<file path="config.mk">
export PLATFORM = asap7
export DESIGN_NAME = bcd_to_binary_flat
export DESIGN_NICKNAME = d
export VERILOG_FILES = /design/src/rtl/bcd_to_binary_if.sv /design/src/rtl/bcd_to_binary.sv /design/src/flat_wrapper.sv
export SDC_FILE = /design/constraint.sdc
export NUM_CORES = 1
export LEC_CHECK = 0
export ABC_AREA = 0
export BUFFER_PORTS_ARGS = -buffer_cell BUFx2_ASAP7_75t_R
export CELL_PAD_IN_SITES_DETAIL_PLACEMENT = 0
export CELL_PAD_IN_SITES_GLOBAL_PLACEMENT = 1
export CORE_MARGIN = 1
export CORE_UTILIZATION = 44
export CORNER = TC
export CTS_BUF_LIST = BUFx8_ASAP7_75t_R
export CTS_CLUSTER_SIZE = 30
export DETAILED_ROUTE_END_ITERATION = 7
export PLACE_DENSITY_LB_ADDON = 0.05
export SLEW_MARGIN = 0
export SYNTH_ARGS = -nofsm -noshare
export SYNTH_HDL_FRONTEND = slang
export SYNTH_SLANG_ARGS = --single-unit
</file>
<file path="constraint.sdc">
# times in ps, capacitances in fF
create_clock -name clk -period 390 [get_ports clk]
set_input_delay 97.5 -clock clk [delete_from_list [all_inputs] [get_ports clk]]
set_output_delay 97.5 -clock clk [all_outputs]
set_load 2 [all_outputs]
</file>
<file path="src/rtl/bcd_to_binary_if.sv">
// Start/result bundle for the BCD-to-binary converter; master requests, slave converts.
interface bcd_to_binary_if #(
  parameter int DIGITS = 3,
  parameter int BIN_W  = 10
);
  logic                  start;
  logic [4*DIGITS-1:0]   bcd_in;
  logic                  busy;
  logic                  done;
  logic                  error;
  logic [BIN_W-1:0]      bin_out;

  modport master (output start, bcd_in, input busy, done, error, bin_out);
  modport slave  (input start, bcd_in, output busy, done, error, bin_out);
endinterface

</file>
<file path="src/rtl/bcd_to_binary.sv">
// Iterative BCD-to-binary converter, one digit per clock MSD first; done DIGITS+1 edges after start
// (1 edge on a bad digit); start is ignored while busy, results hold until the next completion.
module bcd_to_binary #(
  parameter int DIGITS = 3,
  parameter int BIN_W  = 10
) (
  input  logic          clk,
  input  logic          rst,
  bcd_to_binary_if.slave bus
);
  localparam int CNT_W = $clog2(DIGITS + 1);

  typedef enum logic [1:0] {IDLE, CHECK, ACCUM} state_t;

  state_t               state, state_nx;
  logic [4*DIGITS-1:0]  sreg, sreg_nx;
  logic [BIN_W-1:0]     acc, acc_nx;
  logic [CNT_W-1:0]     cnt, cnt_nx;
  logic                 done_q, done_nx;
  logic                 err_q, err_nx;
  logic [BIN_W-1:0]     bin_q, bin_nx;
  logic [BIN_W-1:0]     acc_mac;
  logic                 bad_digit;

  function automatic logic has_bad(input logic [4*DIGITS-1:0] v);
    logic b;
    b = 1'b0;
    for (int i = 0; i < DIGITS; i++) begin
      if (v[4*i +: 4] > 4'd9) b = 1'b1;
    end
    return b;
  endfunction

  assign bad_digit = has_bad(sreg);
  // acc*10 as (acc<<3)+(acc<<1), truncated to BIN_W
  assign acc_mac   = (acc << 3) + (acc << 1) + BIN_W'(sreg[4*DIGITS-1 -: 4]);

  always_ff @(posedge clk or posedge rst) begin
    if (rst) begin
      state  <= IDLE;
      sreg   <= '0;
      acc    <= '0;
      cnt    <= '0;
      done_q <= 1'b0;
      err_q  <= 1'b0;
      bin_q  <= '0;
    end else begin
      state  <= state_nx;
      sreg   <= sreg_nx;
      acc    <= acc_nx;
      cnt    <= cnt_nx;
      done_q <= done_nx;
      err_q  <= err_nx;
      bin_q  <= bin_nx;
    end
  end

  always_comb begin
    state_nx = state;
    sreg_nx  = sreg;
    acc_nx   = acc;
    cnt_nx   = cnt;
    done_nx  = 1'b0;
    err_nx   = err_q;
    bin_nx   = bin_q;
    unique case (state)
      IDLE: begin
        if (bus.start) begin
          sreg_nx  = bus.bcd_in;
          acc_nx   = '0;
          err_nx   = 1'b0;
          state_nx = CHECK;
        end
      end
      CHECK: begin
        if (bad_digit) begin
          err_nx   = 1'b1;
          bin_nx   = '0;
          done_nx  = 1'b1;
          state_nx = IDLE;
        end else begin
          cnt_nx   = '0;
          state_nx = ACCUM;
        end
      end
      ACCUM: begin
        acc_nx  = acc_mac;
        sreg_nx = sreg << 4;
        cnt_nx  = cnt + CNT_W'(1);
        if (cnt == CNT_W'(DIGITS - 1)) begin
          bin_nx   = acc_mac;
          done_nx  = 1'b1;
          state_nx = IDLE;
        end
      end
      default: state_nx = IDLE;
    endcase
  end

  assign bus.busy    = (state != IDLE);
  assign bus.done    = done_q;
  assign bus.error   = err_q;
  assign bus.bin_out = bin_q;
endmodule

</file>
<file path="src/flat_wrapper.sv">
// flat-port wrapper written by rule: the top's interface ports become plain ports
module bcd_to_binary_flat 
#(
  parameter int DIGITS = 3,
  parameter int BIN_W  = 10
)
  (clk, rst, bus_start, bus_bcd_in, bus_busy, bus_done, bus_error, bus_bin_out);
  bcd_to_binary_if #(.DIGITS(DIGITS), .BIN_W(BIN_W)) bus_i ();
  input  logic clk;
  input  logic rst;
  input wire logic [$bits(bus_i.start)-1:0] bus_start;
  input wire logic [$bits(bus_i.bcd_in)-1:0] bus_bcd_in;
  output wire logic [$bits(bus_i.busy)-1:0] bus_busy;
  output wire logic [$bits(bus_i.done)-1:0] bus_done;
  output wire logic [$bits(bus_i.error)-1:0] bus_error;
  output wire logic [$bits(bus_i.bin_out)-1:0] bus_bin_out;
  assign bus_i.start = bus_start;
  assign bus_i.bcd_in = bus_bcd_in;
  assign bus_busy = bus_i.busy;
  assign bus_done = bus_i.done;
  assign bus_error = bus_i.error;
  assign bus_bin_out = bus_i.bin_out;
  bcd_to_binary #(.DIGITS(DIGITS), .BIN_W(BIN_W)) u_core (.clk(clk), .rst(rst), .bus(bus_i));
endmodule
</file>
==> metrics.md, run 1 <==
| Metric | Value |
|---|---|
| Clk sinks | `37` |
| Worst slack, placed | `0.273 ps` |
| Crit Path Max Fanout | `3` |
| Routed wl M3 | `302 um` |
| # fillers | `398` |
| Worst Slack Setup Final | `-0.974 ps` |
| Crit path DAT | `422 ps` |
| Num CTS Buffers | `5` |
| Synthesis-to-finish area growth | `20.8%` |
| Clock Power Share | `14.7%` |
| First-pass GRT wire length | `954 um` |
| Clk_skew | `2.49 ps` |
| CP endpoint kind | `flop` |
| CP Data Required Time | `421 ps` |
| Flops & latches, synth | `37` |
| Hold-fix buffers at CTS | `0` |
| H-tree depth | `2` |
| Largest stage delay, worst path | `68 ps` |
| Synth async-reset ratio | `100%` |
| I/O pins | `28` |
| Synthesized area per cell | `0.146 um^2` |
| Slew Viols, Final | `0` |
| Via count | `2196` |
| Die height | `10.5 um` |
| RSZ-0062 raised after global routing | `yes` |
| Remaining Overflow, GRT | `0` |
| Routed M4 length | `40 um` |
| Setup crit start kind | `flop` |
| Final Instance Area | `38.3 um^2` |
| TritonRoute pass-1 iters | `4` |
| Crit Path Class | `reg -> reg` |
| Cells on worst reg2reg path | `11` |
| Worst Tran Pin Value | `168 ps` |
| Placer Congestion | `0.524` |
| Cell Chain, Critical Path | `FAx1 > INVx1 > OR3x1 > INVx1 > FAx1 > OR2x2 > OA22x2 > OAI22x1 > AND3x1 > OR3x1 > AO32x1` |
| Number of global-route vias before repair | `1926` |
| Hold Violations, Final | `0` |
| Row Count | `31` |
| Crit path depth | `11` |
| Number of diodes | `0` |
| Comb power frac | `52.4%` |
| Net Sw Frac | `41.0%` |
| Flop pwr share | `33.0%` |
| Slew HR | `47.6%` |
| WL M2 | `235 um` |
| Fin crit share | `100%` |
| Share of cells above drive strength 1 | `31.3%` |
| Main synth FF type | `DFFASRHQNx1` |
| Detailed Place HPWL | `439 um` |
| Area of the multi-input gates | `15.1 um^2` |
| Cell area after placement | `37.0 um^2` |
| Die area | `110 um^2` |
| Clock slew at reported path FFs | `17 ps` |
| Synthesized area | `31.7 um^2` |
| Max Clock Freq | `2560 MHz` |
| Max-cap viol count | `0` |
| Pin count of the biggest net entering global routing | `38` |
| Register area | `14.0 um^2` |
| Post-layout min period | `391 ps` |
| Port buffer count | `27` |
| Drt total wl | `592 um` |
| Final core utilization | `54.3%` |
| Post_cts resized | `0` |
| Synth Warn # | `1` |
| Pwr Density | `16400 nW/um^2` |
| Post-route DRC violation count | `0` |
| CP max-delay cell | `DFFASRHQNx1` |
| Bufs on Longest Clock Path | `2` |
| Die width | `10.5 um` |
| Skew-Pair Late Insertion Delay | `48 ps` |
| Synth Instances | `217` |
| Core area | `70.5 um^2` |
| Max IR drop VDD | `0.00385 V` |
| Net Switching | `256 uW` |
| Hold crit path type | `reg -> reg` |
| Root Buffer | `BUFx8` |
| Leakage Power | `0.0273 uW` |
| Detail Route Antenna Nets | `0` |
| Buf+Inv Stages, Crit Path | `2` |
| Initial Util | `44.9%` |
| Failing checks | `negative setup slack` |
| Crit-path leading delay family | `simple AND/OR/NAND/NOR gates` |
| Mean routed wirelength per cell | `1.68 um` |
| Synth unique cells | `32` |
| Via density | `6.22` |
| Commonest non-fill, non-tap cells in the layout | `DFFASRHQNx1 (37), TIEHIx1 (37), INVx1 (32), BUFx2 (27), AO21x1 (16)` |
| Post-synthesis sequential area ratio | `44.3%` |
| Final count of negative-setup-slack endpoints | `1` |
| Hold Crit Depth | `1` |
| DRT iter0 DRCs | `38` |
| GRT Total Usage | `6.83%` |
| Pint | `370 uW` |
| Fin nets | `307` |
| CTS tree | `done` |
| Status | `finished with violations` |
-- layout make-up --
cell class	instances	share of cell area, %
Multi-Input combinational cell	136	39.5
Sequential cell	37	36.7
Timing Repair Buffer	39	7.89
Tap cell	62	4.73
Tie cell	37	4.23
Inverter	34	4.00
Clock buffer	5	2.29
Clock inverter	3	0.686
-- metrics by stage --
| stage | power (uW) | setup TNS (ps) | instances | hold WS (ps) |
|---|---|---|---|---|
| 4_1_cts | 626 | -0.103 | 352 | 56.4 |
| 3_5_place_dp | 535 | 0 | 344 | 56.8 |
| 3_3_place_gp | 535 | 0 | 344 | 56.8 |
| 2_1_floorplan | 476 | -29.7 | 253 | 54.8 |
| 5_1_grt | 651 | -27.1 | 353 | 57.6 |
| 6_report | 626 | -0.974 | 353 | 56.1 |
-- worst register-to-register path, stage delays in order, from the launching register on --
cell         delay [ps]
DFFASRHQNx1          68
FAx1                 61
INVx1                17
OR3x1                35
INVx1                16
FAx1                 23
OR2x2                33
OA22x2               28
OAI22x1              18
AND3x1               33
OR3x1                18
AO32x1               24
-- repair_timing --
| action | in CTS | in global routing |
|---|---|---|
| setup endpoints to repair | 1 | 2 |
| pin swaps | 0 | 1 |
| setup buffers | 0 | 1 |
-- cells by family (layout without fill, tap and decap cells) --
kind of cell             after synthesis  count (layout)  share of synthesized area (%)
AND/OR/NAND/NOR                       57              57                           16.0
AO/OA/AOI/OAI                         59              59                           21.5
flip-flops                            37              37                           44.3
adder cells (fa/ha/maj)                4               4                           2.12
other                                  1              37                          0.138
XOR/XNOR                              16              16                           8.15
buffers and inverters                 43              81                           7.83
-- flip-flops by register name, indices dropped and copies added (netlist names) --
signal / flops
u_core.acc: 9
u_core.bus.bin_out: 10
u_core.bus.done: 1
u_core.bus.error: 1
u_core.cnt: 2
u_core.sreg: 12
u_core.state: 2
-- cell usage after synthesis, drive strengths merged (2+ instances only) --
cell type | count | area share (%)
DFFASRHQN | 37 | 44
INV | 34 | 4.8
AO21 | 16 | 4.4
AND3 | 15 | 4.1
NAND2 | 14 | 3.9
XNOR2 | 11 | 5.6
OR3 | 10 | 2.8
AOI21 | 9 | 3.3
BUF | 9 | 3.0
OA211 | 8 | 2.9
OAI21 | 8 | 2.9
AND2 | 7 | 2.1
AO32 | 5 | 1.8
OR2 | 5 | 1.4
XOR2 | 5 | 2.5
AO22 | 4 | 1.7
NOR2 | 4 | 1.1
OAI22 | 3 | 1.4
FA | 2 | 1.3
MAJ | 2 | 0.83
OA22 | 2 | 0.92
OR4 | 2 | 0.64
-- metal layers --
layer,vias up,global-route usage [%],share of wire (%)
M1,831,-,-
M2,1246,15.7,40
M3,100,13.8,51
M4,19,1.95,6.8
M5,0,1.91,2.2
M6,0,0,0
M7,-,0,0
-- power groups by stage --
stage	logic, uW	clock network (uW)	registers, uW
floorplan	275	0	201
global placement	325	0	209
detailed placement	326	0	210
CTS	326	92.8	207
global route	345	96.2	211
finish	328	91.9	206
-- path summary, 6_finish.rpt --
check,start,endpoint,slack [ps]
min reg2reg,u_core.bus.error$_DFFE_PP0P_,u_core.bus.error$_DFFE_PP0P_,56
max in group asynchronous,rst,u_core.state[1]$_DFFE_PP0P_,276
min in group asynchronous,rst,u_core.state[0]$_DFFE_PP0P_,87
min,u_core.bus.error$_DFFE_PP0P_,u_core.bus.error$_DFFE_PP0P_,56
max reg2reg,u_core.acc[0]$_DFFE_PP0P_,u_core.bus.bin_out[9]$_DFFE_PP0P_,-1
max,u_core.acc[0]$_DFFE_PP0P_,u_core.bus.bin_out[9]$_DFFE_PP0P_,-1
(Power assumes the default switching activity.)
==> run 2, diff against run 1 <==
--- a/config.mk
+++ b/config.mk
@@ -16,6 +16,7 @@
 export CTS_CLUSTER_SIZE = 30
 export DETAILED_ROUTE_END_ITERATION = 7
 export PLACE_DENSITY_LB_ADDON = 0.05
+export REMOVE_ABC_BUFFERS = 1
 export SLEW_MARGIN = 0
 export SYNTH_ARGS = -nofsm -noshare
 export SYNTH_HDL_FRONTEND = slang
==> metrics.md, run 2 (synthesis gave the netlist of run 1 again) <==
| Metric | Value |
|---|---|
| DRT iter0 DRCs | `56` |
| Die width | `10.5 um` |
| CTS tree | `done` |
| Max IR drop VDD | `0.00300 V` |
| Slew HR | `65.3%` |
| Largest Register | `u_core.sreg` |
| CP Data Required Time | `419 ps` |
| Placed cell count | `344` |
| I/O pins | `28` |
| TritonRoute pass-1 iters | `3` |
| Detailed Place HPWL | `436 um` |
| Remaining Overflow, GRT | `0` |
| Share of cells above drive strength 1 | `31.4%` |
| Number of global-route vias before repair | `2014` |
| Die height | `10.5 um` |
| Mean routed wirelength per cell | `1.62 um` |
| Largest register FFs | `12` |
| Core area | `70.5 um^2` |
| Pin count of the biggest net entering global routing | `38` |
| Pwr Density | `16100 nW/um^2` |
| Status | `finished clean` |
| Number of diodes | `0` |
| Via density | `6.09` |
| Hold_sp | `u_core.bus.bin_out[0]$_DFFE_PP0P_` |
| Fin crit share | `99.1%` |
| Crit Path Max Fanout | `3` |
| Crit Path Class | `reg -> reg` |
| Placer Congestion | `0.529` |
| Hold crit path type | `reg -> reg` |
| Die area | `110 um^2` |
| Detail Route Antenna Nets | `0` |
| Root Buffer | `BUFx8` |
| Post-Layout Cell Count | `352` |
| Worst Tran Pin Value | `111 ps` |
| Synthesis-to-finish area growth | `20.5%` |
| Hold Violations, Final | `0` |
| Bufs on Longest Clock Path | `2` |
| CP startpoint | `u_core.acc[2]$_DFFE_PP0P_` |
| Setup crit start kind | `flop` |
| H-tree depth | `2` |
| CP endpoint kind | `flop` |
| Cell area after placement | `37.0 um^2` |
| Final Instance Area | `38.2 um^2` |
| Row Count | `31` |
| Fin nets | `308` |
| Drt total wl | `569 um` |
| Net Switching | `248 uW` |
| Clock slew at reported path FFs | `15 ps` |
| First-pass GRT wire length | `933 um` |
| Via count | `2143` |
| Final count of negative-setup-slack endpoints | `0` |
| Max-cap viol count | `0` |
| Final core utilization | `54.1%` |
| Post-route DRC violation count | `0` |
| Port buffer count | `27` |
| Skew-Pair Late Insertion Delay | `47 ps` |
| FF-to-FF Start | `u_core.acc[2]$_DFFE_PP0P_` |
| Commonest non-fill, non-tap cells in the layout | `DFFASRHQNx1 (37), TIEHIx1 (37), INVx1 (31), BUFx2 (27), AO21x1 (16)` |
| Comb power frac | `53.1%` |
| Leakage Power | `0.0272 uW` |
| GRT Total Usage | `6.64%` |
| Num CTS Buffers | `5` |
| Flop pwr share | `33.6%` |
| Net Sw Frac | `40.2%` |
| Clock Power Share | `13.3%` |
| Clk_skew | `2.18 ps` |
| Clk sinks | `37` |
| RSZ-0062 raised after global routing | `yes` |
| Initial Util | `44.9%` |
| Pint | `368 uW` |
| Max Clock Freq | `2590 MHz` |
| Hold-fix buffers at CTS | `0` |
| Slew Viols, Final | `0` |
| Crit path DAT | `416 ps` |
| Post-layout min period | `386 ps` |
[run 2: cell types whose count changed in the layout (fill, tap and decap cells not counted)]
cell / previous run / this run
INVx2: 1 / 3
INVx4: 1 / 0
INVx3: 2 / 1
INVx1: 32 / 31
BUFx3: 12 / 13
INVx5: 1 / 0
[run 2: power by group through the flow]
stage,Clock [uW],Sequential [uW],Combinational [uW]
after floorplan,0,212,248
after global placement,0,209,324
after detailed placement,0,209,324
after CTS,83.1,207,327
after global routing,86.2,211,344
final,82.0,207,327
[run 2: critical path, stage by stage, from the launching register on]
cell and delay [ps]:
DFFASRHQNx1 67, FAx1 60, INVx1 16, OR3x1 38, INVx2 13, FAx1 21
OR2x2 32, OA22x2 27, OAI22x1 19, AND3x1 34, OR3x1 17, AO32x1 23
[run 2: path summary, 6_finish.rpt]
kind / to / cells after the start / slack (ps)
max: u_core.bus.bin_out[9]$_DFFE_PP0P_ / 11 / 4
min: u_core.bus.bin_out[0]$_DFFE_PP0P_ / 1 / 56
max reg2reg: u_core.bus.bin_out[9]$_DFFE_PP0P_ / 11 / 4
min reg2reg: u_core.bus.bin_out[0]$_DFFE_PP0P_ / 1 / 56
max in group asynchronous: u_core.acc[5]$_DFFE_PP0P_ / 3 / 273
min in group asynchronous: u_core.cnt[0]$_DFFE_PP0P_ / 3 / 87
[run 2: routing by layer]
metal  track usage (%)  vias up  wire [um]
M5                1.76        0         13
M4                2.50       18         56
M6                   0        0          0
M2                15.3     1191        227
M3                13.0      104        272
M1                   -      830          -
M7                   0        -          0
[run 2: what timing repair did]
action,in CTS,in global routing
endpoints found under the setup margin,1,2
gates resized for setup,1,0
pin swaps,2,8
setup buffers,1,1
hold endpoints to repair,0,0
[run 2: cell type report]
type	instances	area (um^2)
Clock buffer	5	0.875
Clock inverter	1	0.0583
Sequential cell	37	14.0
Tap cell	62	1.81
Timing Repair Buffer	40	3.11
Fill cell	425	32.4
Multi-Input combinational cell	136	15.1
Tie cell	37	1.62
Inverter	34	1.55
[run 2: metrics by stage]
step                worst slack (ps)  power, uW  TNS (ps)  hold WS, ps
finish                          3.53        616         0         56.4
global route                   -8.42        642     -10.4         58.7
CTS                             1.58        617         0         56.9
detailed placement             -4.00        534     -4.00         57.2
global placement              -0.504        533    -0.504         56.8
floorplan                      -20.8        460     -34.9         54.8
